==> config.mk <==
export PLATFORM = asap7
export DESIGN_NAME = pc_sequencer
export DESIGN_NICKNAME = d
export VERILOG_FILES = /design/src/rtl/pc_sequencer.sv
export SDC_FILE = /design/constraint.sdc
export NUM_CORES = 1
export LEC_CHECK = 0
export BUFFER_PORTS_ARGS = -buffer_cell BUFx2_ASAP7_75t_R
export CAP_MARGIN = 10
export CORE_MARGIN = 1
export CORE_UTILIZATION = 50
export CORNER = BC
export CTS_BUF_LIST = BUFx4_ASAP7_75t_R BUFx8_ASAP7_75t_R
export CTS_CLUSTER_DIAMETER = 5
export DETAILED_ROUTE_END_ITERATION = 12
export PLACE_DENSITY = 0.78
export SETUP_SLACK_MARGIN = 50.0
export SYNTH_ARGS = -nofsm -noshare
export SYNTH_HDL_FRONTEND = slang
export SYNTH_SLANG_ARGS = --single-unit
==> constraint.sdc <==
# times in ps, capacitances in fF
create_clock -name clk_i -period 250 [get_ports clk_i]
set_clock_uncertainty 15 [all_clocks]
set_input_delay 0 -clock clk_i [delete_from_list [all_inputs] [get_ports clk_i]]
set_output_delay 0 -clock clk_i [all_outputs]
set_load 0.5 [all_outputs]
==> src/rtl/pc_sequencer.sv <==
// Fetch PC sequencer: boot delay, sequential/jump/branch selection, load-use stall and stall watchdog.
// Optional macro PC_ALIGN_CHECK_EN: force redirect targets word-aligned and flag misaligned ones.
module pc_sequencer #(
  parameter logic [31:0] RESET_PC    = 32'h0000_0000,
  parameter int unsigned BOOT_CYCLES = 2,
  parameter int unsigned MAX_STALL   = 15
) (
  input  logic        clk_i,
  input  logic        rst_i,
  input  logic        start_i,
  input  logic        hd_i,
  input  logic        branch_i,
  input  logic [31:0] branch_tgt_i,
  input  logic        jump_i,
  input  logic [31:0] jump_tgt_i,
  output logic [31:0] pc_o,
  output logic        pc_we_o,
  output logic        ifid_we_o,
  output logic        ifid_flush_o,
  output logic        running_o,
  output logic        stall_err_o,
  output logic        align_err_o
);

  localparam int unsigned PC_W  = 32;
  localparam int unsigned BCW   = 4;
  localparam int unsigned SCW   = 8;
  localparam logic [BCW-1:0] BOOT_LAST = BCW'(BOOT_CYCLES - 1);
  localparam logic [SCW-1:0] STALL_MAX = SCW'(MAX_STALL);

  typedef enum logic [1:0] {
    IDLE  = 2'd0,
    BOOT  = 2'd1,
    RUN   = 2'd2,
    STALL = 2'd3
  } state_t;

  state_t          state_q, state_d;
  logic [BCW-1:0]  boot_cnt_q, boot_cnt_d;
  logic [PC_W-1:0] pc_q, pc_d;
  logic [SCW-1:0]  stall_cnt_q, stall_cnt_d;
  logic            stall_err_q, stall_err_d;
  logic            running_q;
  logic            redirect;
  logic [PC_W-1:0] tgt_raw, tgt;

  // Jump wins over branch when both are asserted.
  assign tgt_raw = jump_i ? jump_tgt_i : branch_tgt_i;

`ifdef PC_ALIGN_CHECK_EN
  logic align_err_q;
  assign tgt         = {tgt_raw[PC_W-1:2], 2'b00};
  assign align_err_o = align_err_q;

  always_ff @(posedge clk_i or negedge rst_i) begin
    if (!rst_i) align_err_q <= 1'b0;
    else if (redirect && (tgt_raw[1:0] != 2'b00)) align_err_q <= 1'b1;
  end
`else
  assign tgt         = tgt_raw;
  assign align_err_o = 1'b0;
`endif

  // Next-state, next-PC, watchdog and combinational enables.
  always_comb begin
    state_d      = state_q;
    boot_cnt_d   = boot_cnt_q;
    pc_d         = pc_q;
    stall_cnt_d  = stall_cnt_q;
    pc_we_o      = 1'b0;
    ifid_we_o    = 1'b0;
    ifid_flush_o = 1'b0;
    redirect     = 1'b0;
    if (start_i) begin
      case (state_q)
        IDLE: begin
          ifid_flush_o = 1'b1;
          state_d      = BOOT;
          boot_cnt_d   = '0;
        end
        BOOT: begin
          ifid_flush_o = 1'b1;
          if (boot_cnt_q == BOOT_LAST) state_d = RUN;
          else boot_cnt_d = boot_cnt_q + BCW'(1);
        end
        RUN, STALL: begin
          if (hd_i) begin
            // ID instruction is re-presented, so any redirect now is ignored.
            state_d = STALL;
            if (stall_cnt_q < STALL_MAX) stall_cnt_d = stall_cnt_q + SCW'(1);
          end else begin
            state_d     = RUN;
            stall_cnt_d = '0;
            pc_we_o     = 1'b1;
            if (jump_i || branch_i) begin
              redirect     = 1'b1;
              pc_d         = tgt;
              ifid_flush_o = 1'b1;
            end else begin
              pc_d      = pc_q + PC_W'(4);
              ifid_we_o = 1'b1;
            end
          end
        end
        default: state_d = IDLE;
      endcase
    end
    stall_err_d = stall_err_q | (stall_cnt_d == STALL_MAX);
  end

  always_ff @(posedge clk_i or negedge rst_i) begin
    if (!rst_i) begin
      state_q     <= IDLE;
      boot_cnt_q  <= '0;
      pc_q        <= RESET_PC;
      stall_cnt_q <= '0;
      stall_err_q <= 1'b0;
      running_q   <= 1'b0;
    end else begin
      state_q     <= state_d;
      boot_cnt_q  <= boot_cnt_d;
      pc_q        <= pc_d;
      stall_cnt_q <= stall_cnt_d;
      stall_err_q <= stall_err_d;
      running_q   <= (state_d == RUN) || (state_d == STALL);
    end
  end

  assign pc_o        = pc_q;
  assign running_o   = running_q;
  assign stall_err_o = stall_err_q;

endmodule

==> results of run 1 <==
## worst max-delay path, stage by stage (launching register included)
cell and delay (ps):
DFFASRHQNx1 46, OR4x1 33, OR4x2 43, OR3x1 30, OA211x2 27, AOI211x1 11
## area by class of cell
class | count | share of cell area, %
clock buffers | 6 | 0.836
clock inverters | 1 | 0.0995
inverters | 50 | 3.05
multi-input cells | 240 | 35.8
flip-flops and latches | 47 | 24.3
well taps | 70 | 2.79
tie cells | 48 | 2.87
repair buffers | 292 | 30.3
## metrics by stage
stage                     power (mW)  cell area, sq um  hold WS (ps)
final                           1.47              73.2        -0.525
after global routing            1.52              73.2        0.0809
after CTS                       1.41              70.2         -25.3
after detailed placement        1.19              58.9          1.30
after global placement          1.18              58.9          1.25
after floorplan                0.962              49.6         -31.9
## routing by layer
metal | vias to the layer above | global-route usage, % | routed length (microns)
M7 | - | 0 | 0
M6 | 0 | 0 | 0
M5 | 0 | 4.18 | 66
M4 | 63 | 3.77 | 195
M3 | 440 | 26.0 | 727
M2 | 2635 | 25.4 | 427
M1 | 1895 | - | -
## cell families after synthesis
kind of cell / count (synthesis)
simple gates: 121
compound gates: 114
buf+inv: 71
flops: 47
xor+xnor: 5
other cells: 2
## cells in the mapped netlist (all sizes together) (4+ instances only)
master | number | share of area, %
AOI22 | 10 | 3.1
OR4 | 19 | 4.1
AOI21 | 10 | 2.5
OAI21 | 9 | 2.2
BUF | 21 | 3.5
DFFASRHQN | 47 | 38
AND3 | 10 | 1.8
OR5 | 6 | 1.5
AO21 | 34 | 6.3
AO22 | 9 | 2.5
OR2 | 8 | 1.5
OR3 | 21 | 4.0
AO221 | 9 | 2.8
AO32 | 5 | 1.2
OA21 | 10 | 2.1
INV | 50 | 4.6
AND2 | 27 | 5.0
NAND2 | 8 | 1.5
NOR2 | 12 | 2.2
AO222 | 4 | 1.5
XNOR2 | 5 | 1.7
OA211 | 9 | 2.2
## flip-flops by register name, summed over array words and instances, names as in the netlist
signal	cells
boot_cnt_q	4
pc_o	32
running_o	1
stall_cnt_q	8
stall_err_o	1
state_q	1
## power breakdown
part	internal, mW	switching, mW
combinational	0.420	0.340
sequential	0.435	0.127
clock	0.0599	0.0894
## what timing repair did
item	in CTS	in global routing
pin swaps	13	12
gates resized for setup	11	7
setup buffers	15	8
hold buffers	121	29
hold endpoints to repair	88	15
endpoints found under the setup margin	30	27
## worst max-delay path by stage
stage / depth (start not counted) / start / endpoint
2_1_floorplan: 6 / pc_o[4] / pc_o[25]
3_3_place_gp: 5 / pc_o[5] / pc_o[25]
3_5_place_dp: 5 / pc_o[5] / pc_o[25]
4_1_cts: 5 / pc_o[5] / pc_o[28]
5_1_grt: 5 / pc_o[21] / pc_o[28]
6_report: 5 / pc_o[21] / pc_o[28]
==> impl_metrics.yaml, run 1 <==
min_path:
  hold_class: "in2reg"
  holdPathStages: 7
  min_to: "pc_o[23]"
  hold_start: "jump_tgt_i[23]"
finish:
  final_cells: 754
  final_util_pct: 80.2
  fillers: 414
  synthToLayoutAreaGrowth_pct: 54.2
  multi_input_area_sq_um: 26.2
  layout-drive-gt1-share_pct: 55.4
  ff_latch_area_sq_um: 17.8
  diodes: 0
  final_cell_mix: "BUFx2 (256), INVx1 (47), DFFASRHQNx1 (47), TIEHIx1 (47), AO21x1 (34)"
  fin_nets: 754
  final_common_cell: "BUFx2"
synthesis:
  synth_xor_area_share_pct: 1.69
  synth-compound-area-share_pct: 28.0
  netlist_instances: 360
  async_reset_ff_share_pct: 100
  synth_flop_cell: "DFFASRHQNx1"
  synthAdderAreaFrac_pct: 0
  syn_avg_cell_area_sq_um: 0.132
  netlist_area_sq_um: 47.5
  synth_comb_area_leader: "compound AO/OA/AOI/OAI gates"
  yosysUniqueCellTypes: 35
  synthSimpleGateAreaFrac_pct: 24.4
  ys_seq_area_share_pct: 37.5
  synth_warnings: 1
  ys_ff_latch: 47
sta:
  min_period_ps: 218
  setup_viol_count_final: 0
  rsz0062_at_grt: "yes"
  final.period_utilization_pct: 87.4
  report.final.slew_viol_count: 0
  hold_viol: 1
  max_slew_margin_pct: 49.6
  tightestPinTransition_ps: 161
  worst_slack_ps: 31.6
  finalSetupTns_ps: 0
  hold_slack_ps: -0.525
  timing.fmax_mhz: 4580
clock_network:
  cts_sinks: 47
  insertion_delay_ps: 43
  htree_num_levels: 2
  ctsLongestPathBuffers: 2
  numCtsBuffers: 5
  cts_tree: "done"
  clk_pin_slew_worst_paths_ps: 21
  root_buffer: "BUFx4"
die:
  pin_count: 108
  initial_core_util_pct: 52.0
  die_w_microns: 11.7
  rows: 35
  dieArea_sq_um: 138
  placeableCoreArea_sq_um: 91.3
  die_h_microns: 11.7
drt:
  drtIter0Drc: 131
  drtPass1Iterations: 4
  wirelength_microns: 1420
  vias_per_cell: 6.68
  drc: 0
  via_count: 5033
  ant_nets: 0
  wl_per_cell_microns: 1.88
critical_path:
  end_kind: "register"
  worst-r2r-cell-count: 5
  r2r-start: "pc_o[21]"
  cp.required_ps: 267
  r2r_slack_ps: 32
  crit_fanout: 5
  rr_endpoint: "pc_o[28]"
  crit_arrival_ps: 235
  cp-start-kind: "register"
  path_class: "reg2reg"
global_routing:
  grt_pass1_wl_microns: 2190
  grt_max_degree: 48
  overflow: 0
  grt_pass1_vias: 4806
  track_usage_pct: 12.2
placed_design:
  portBuffers: 106
  gp_congestion: 0.576
  dp_cells: 574
  dp_hpwl_microns: 882
  pre_cts_ws_ps: 12.0
outcome:
  violations: "negative hold slack"
  status: "complete, but fails checks"
power:
  power.leakage_nw: 39.4
  power_density_nw_per_um2: 20100
  vdd_drop_max_mv: 7.00
flow_run:
  cap_violations: 0
No activity file was read; power rests on OpenSTA's default activity.
==> inputs of run 2 (changes only) <==
ABC_AREA = 1   (was not set)
HOLD_SLACK_MARGIN = 5.0   (was not set)
PLACE_DENSITY = 0.77   (was 0.78)
==> impl_metrics.yaml, run 2 <==
outcome:
  status: "complete, but fails checks"
  violations: "negative hold slack"
sta:
  max_slew_margin_pct: 49.8
  report.final.slew_viol_count: 0
  hold_slack_ps: -0.654
  finalSetupTns_ps: 0
  worst_slack_ps: 34.8
  final.period_utilization_pct: 86.1
  tightestPinTransition_ps: 161
  min_period_ps: 215
  rsz0062_at_grt: "yes"
  hold_viol: 1
  setup_viol_count_final: 0
  timing.fmax_mhz: 4650
synthesis:
  synth_warnings: 1
  ys_seq_area_share_pct: 34.6
  syn_avg_cell_area_sq_um: 0.135
  yosysUniqueCellTypes: 39
  ys_ff_latch: 47
  netlist_instances: 382
  async_reset_ff_share_pct: 100
  synth_top_area_cell: "DFFASRHQNx1"
  synth.area.top_cells: "DFFASRHQNx1 (35%), NOR2x1 (5.9%), AO21x1 (5.4%), NAND2x1 (5.3%), AND2x2 (4.2%)"
  synth_common_cells: "DFFASRHQNx1 (47), INVx1 (47), NOR2x1 (35)"
  netlist.area_leader.share_pct: 34.6
  netlist_area_sq_um: 51.5
  synth_flop_cell: "DFFASRHQNx1"
drt:
  ant_nets: 0
  drc: 0
  drtPass1Iterations: 4
  wirelength_microns: 1750
  vias_per_cell: 6.40
  wl_per_cell_microns: 2.04
  via_count: 5493
  drtIter0Drc: 95
global_routing:
  overflow: 0
  track_usage_pct: 11.8
  grt_pass1_wl_microns: 2290
  grt_pass1_vias: 4833
  grt_max_degree: 48
die:
  pin_count: 108
  placeableCoreArea_sq_um: 101
  dieArea_sq_um: 148
  rows: 37
  die_h_microns: 12.1
  die_w_microns: 12.1
  initial_core_util_pct: 51.0
flow_run:
  cap_violations: 0
power:
  power.leakage_nw: 46.0
  p_total_mw: 1.68
  power_density_nw_per_um2: 20000
  vdd_drop_max_mv: 7.92
clock_network:
  numCtsBuffers: 5
  cts_sinks: 47
  cts_tree: "done"
  clk_pin_slew_worst_paths_ps: 21
  root_buffer: "BUFx4"
  ctsLongestPathBuffers: 2
  insertion_delay_ps: 45
  htree_num_levels: 2
finish:
  layout-drive-gt1-share_pct: 57.9
  fin_area_sq_um: 83.9
  final_common_cell: "BUFx2"
  diodes: 0
  final_cell_mix: "BUFx2 (314), DFFASRHQNx1 (47), TIEHIx1 (47)"
  largest_reg_flops: 32
  fin_nets: 853
  synthToLayoutAreaGrowth_pct: 63.0
placed_design:
  detailed_place.area_sq_um: 62.6
  gp_congestion: 0.558
  dp_hpwl_microns: 892
  portBuffers: 106
  pre_cts_ws_ps: 27.4
critical_path:
  cp-start-kind: "register"
  crit_cells: 10
  crit_arrival_ps: 232
  crit_fanout: 5
  path_class: "reg2reg"
  end_kind: "register"
  cpMaxStageDelayCell: "DFFASRHQNx1"
  cp.required_ps: 267
  worst-r2r-cell-count: 10
  cpPeakStageDelay_ps: 47
  crit_family: "simple AND/OR/NAND/NOR gates"
  crit_chain: "BUFx3 -> BUFx6f -> NOR3x2 -> NAND3x2 -> NOR3x2 -> NAND2x2 -> INVx3 -> NAND2x2 -> NAND2x1 -> OAI21x1"
  path_buf_inv: 3
min_path:
  hold_class: "in2async"
run 2: changes by cell type in the layout (fill, tap and decap cells not counted), sizes merged, moves of 7 or more:
cell,before,now
NOR2,12,38
OR2,8,1
INV,51,58
BUF,298,372
AOI221,0,9
OA211,9,0
AND3,10,18
OR4,19,3
NAND2,8,35
OAI21,9,18
OR3,21,0
NAND3,2,11
run 2: stage by stage:
stage                     util [%]  hold WS [ps]  std cells
after CTS                     74.7         -26.6        758
final                         83.2        -0.654        858
after global routing          83.2          3.08        858
after global placement        62.0         -2.01        599
after detailed placement      62.0         -1.68        599
after floorplan                  -         -31.9        428
run 2: path summary, 6_finish.rpt:
kind                                     start            end  slack [ps]
max in group asynchronous                rst_i       pc_o[27]         184
worst max-delay path                   pc_o[3]       pc_o[30]          35
worst min-delay path                     rst_i     state_q[0]        -0.7
worst min register to register   boot_cnt_q[3]  boot_cnt_q[3]          25
worst max register to register         pc_o[3]       pc_o[30]          35
min in group clk_i              jump_tgt_i[15]       pc_o[15]           2
run 2: repair_timing:
action	in CTS	in global routing
hold buffers	128	80
resized for setup	10	19
hold endpoints to repair	92	28
setup endpoints to repair	27	29
pin swaps	17	26
setup buffers	23	20
run 2: layout make-up:
class | count | area (sq um)
multi-input combinational | 259 | 30.2
timing repair buffer | 366 | 28.2
sequential | 47 | 17.8
fill | 371 | 17.0
inverter | 56 | 2.74
tap | 74 | 2.16
tie | 48 | 2.10
clock buffer | 6 | 0.612
clock inverter | 2 | 0.146
run 2: report_power, final:
group          internal, mW  leakage [nW]  switching [mW]
sequential            0.412          5.33           0.106
combinational         0.503          40.1           0.499
clock                0.0616         0.554          0.0986
run 2: tightest hold or removal path, cell delays in order:
cell,delay (ps)
BUFx2,10
BUFx2,11
BUFx2,12
BUFx2,58
run 2: cells by family after synthesis:
group	synth area share, %
flops	34.6
other cells	0.170
buf+inv	8.38
compound gates	27.4
xor+xnor	1.87
simple gates	27.5
run 2: metal layers:
metal,vias to the layer above,wire [microns],global-route usage (%)
M7,-,0,0
M6,0,0,0
M5,0,119,3.56
M4,114,212,2.90
M3,533,924,27.0
M2,2810,497,23.4
M1,2036,-,-
==> inputs of run 3 (changes only) <==
PLACE_DENSITY = 0.86   (was 0.77)
==> impl_metrics.yaml, run 3 (synthesis gave the netlist of run 2 again) <==
outcome:
  status: "complete, no violations"
drt:
  via_count: 5847
  m2_length_microns: 487
  drc: 0
  wl_m3_microns: 1040
  wl_per_cell_microns: 2.20
  ant_nets: 0
  routed-wl-m4_microns: 219
  vias_per_cell: 6.74
  top_layer: "M5"
  wirelength_microns: 1910
  drtIter0Drc: 120
  drtPass1Iterations: 4
placed_design:
  dp_hpwl_microns: 944
  portBuffers: 106
  pre_cts_ws_ps: 19.4
  gp_congestion: 0.552
critical_path:
  cp.required_ps: 268
  r2r-start: "pc_o[8]"
  endpoint: "pc_o[21]"
  cpMaxStageDelayCell: "DFFASRHQNx1"
  crit_arrival_ps: 234
  worst-r2r-cell-count: 7
  crit_chain: "NOR2x1 -> NAND2x2 -> NOR3x2 -> NAND3x1 -> NAND2x1 -> AOI21x1 -> OA21x2"
  r2r_slack_ps: 33
  rr_endpoint: "pc_o[21]"
  crit_fanout: 5
  cp-start-kind: "register"
  path_class: "reg2reg"
  crit_start: "pc_o[8]"
  end_kind: "register"
  cpPeakStageDelay_ps: 53
finish:
  synthToLayoutAreaGrowth_pct: 64.7
  fin_nets: 863
  layout-drive-gt1-share_pct: 58.2
  final_common_cell: "BUFx2"
  fillers: 338
  final_cell_mix: "BUFx2 (322), DFFASRHQNx1 (47), TIEHIx1 (47)"
  largest_reg_flops: 32
  diodes: 0
clock_network:
  cts_tree: "done"
  numCtsBuffers: 5
  ctsLongestPathBuffers: 2
  clk_pin_slew_worst_paths_ps: 23
  root_buffer: "BUFx4"
  insertion_delay_ps: 46
  cts_sinks: 47
  htree_num_levels: 2
power:
  power.leakage_nw: 46.5
  vdd_drop_max_mv: 7.96
  power_density_nw_per_um2: 20500
sta:
  final.period_utilization_pct: 86.7
  worst_slack_ps: 33.3
  rsz0062_at_grt: "yes"
  tightestPinTransition_ps: 183
  max_slew_margin_pct: 42.8
  report.final.slew_viol_count: 0
  min_period_ps: 217
  hold_viol: 0
  finalSetupTns_ps: 0
  timing.fmax_mhz: 4610
  setup_viol_count_final: 0
min_path:
  hold_class: "in2async"
die:
  die_h_microns: 12.1
  initial_core_util_pct: 51.0
  rows: 37
  dieArea_sq_um: 148
  placeableCoreArea_sq_um: 101
  die_w_microns: 12.1
  pin_count: 108
global_routing:
  track_usage_pct: 13.2
  grt_pass1_wl_microns: 2510
  grt_pass1_vias: 5124
  grt_max_degree: 48
  overflow: 0
flow_run:
  cap_violations: 0
-- run 3: through the flow --
stage               utilization, %  hold slack, ps  power [mW]  instance area [sq um]  cells
floorplan                        -           -31.9        1.08                   53.5    428
global placement              61.9           -1.88        1.25                   62.5    598
detailed placement            61.9           -1.18        1.26                   62.5    598
CTS                           76.0           -31.7        1.60                   76.7    765
global route                  84.1            4.40        1.78                   84.8    868
finish                        84.1            3.32        1.74                   84.8    868
-- run 3: power breakdown --
part,internal [mW],switching [mW],leakage [nW],total (mW)
clock,0.0869,0.104,0.750,0.190
combinational,0.516,0.511,40.5,1.03
sequential,0.412,0.113,5.33,0.525
total,1.01,0.728,46.5,1.74
-- run 3: timing repair --
item,CTS,global route
endpoints found under the setup margin,32,34
hold endpoints to repair,88,31
gates cloned,0,1
hold buffers,128,88
setup buffers,31,14
resized for setup,16,11
pin swaps,13,15
-- run 3: layout make-up --
type,count,area [sq um],area share [%]
multi-input cells,259,30.1,35.5
repair buffers,376,29.0,34.1
flip-flops and latches,47,17.8,21.0
inverters,56,2.74,3.23
well taps,74,2.16,2.54
tie cells,48,2.10,2.47
clock buffers,7,0.860,1.01
clock inverters,1,0.0875,0.103
-- run 3: how the worst min path moves through the flow --
stage                           from            end  cells after the start  slack [ps]
global placement             start_i     state_q[0]                      2          -2
finish                         rst_i       pc_o[29]                      5           3
CTS                   jump_tgt_i[15]       pc_o[15]                      4         -32
global route        branch_tgt_i[23]       pc_o[23]                      7           4
detailed placement           start_i     state_q[0]                      2          -1
floorplan                      rst_i  boot_cnt_q[0]                      0         -32
-- run 3: critical path: cells and delay by family, from the launching register on --
family	cells	cell delay [ps]
DFF	1	53
and+or+nand+nor	5	101
AOI/OAI and AO/OA	2	30
-- run 3: routing by layer --
layer / up-vias / global-route usage, %
M1: 2055 / -
M6: 0 / 0
M5: 0 / 5.42
M4: 136 / 3.60
M3: 590 / 30.1
M2: 3066 / 24.7
M7: - / 0
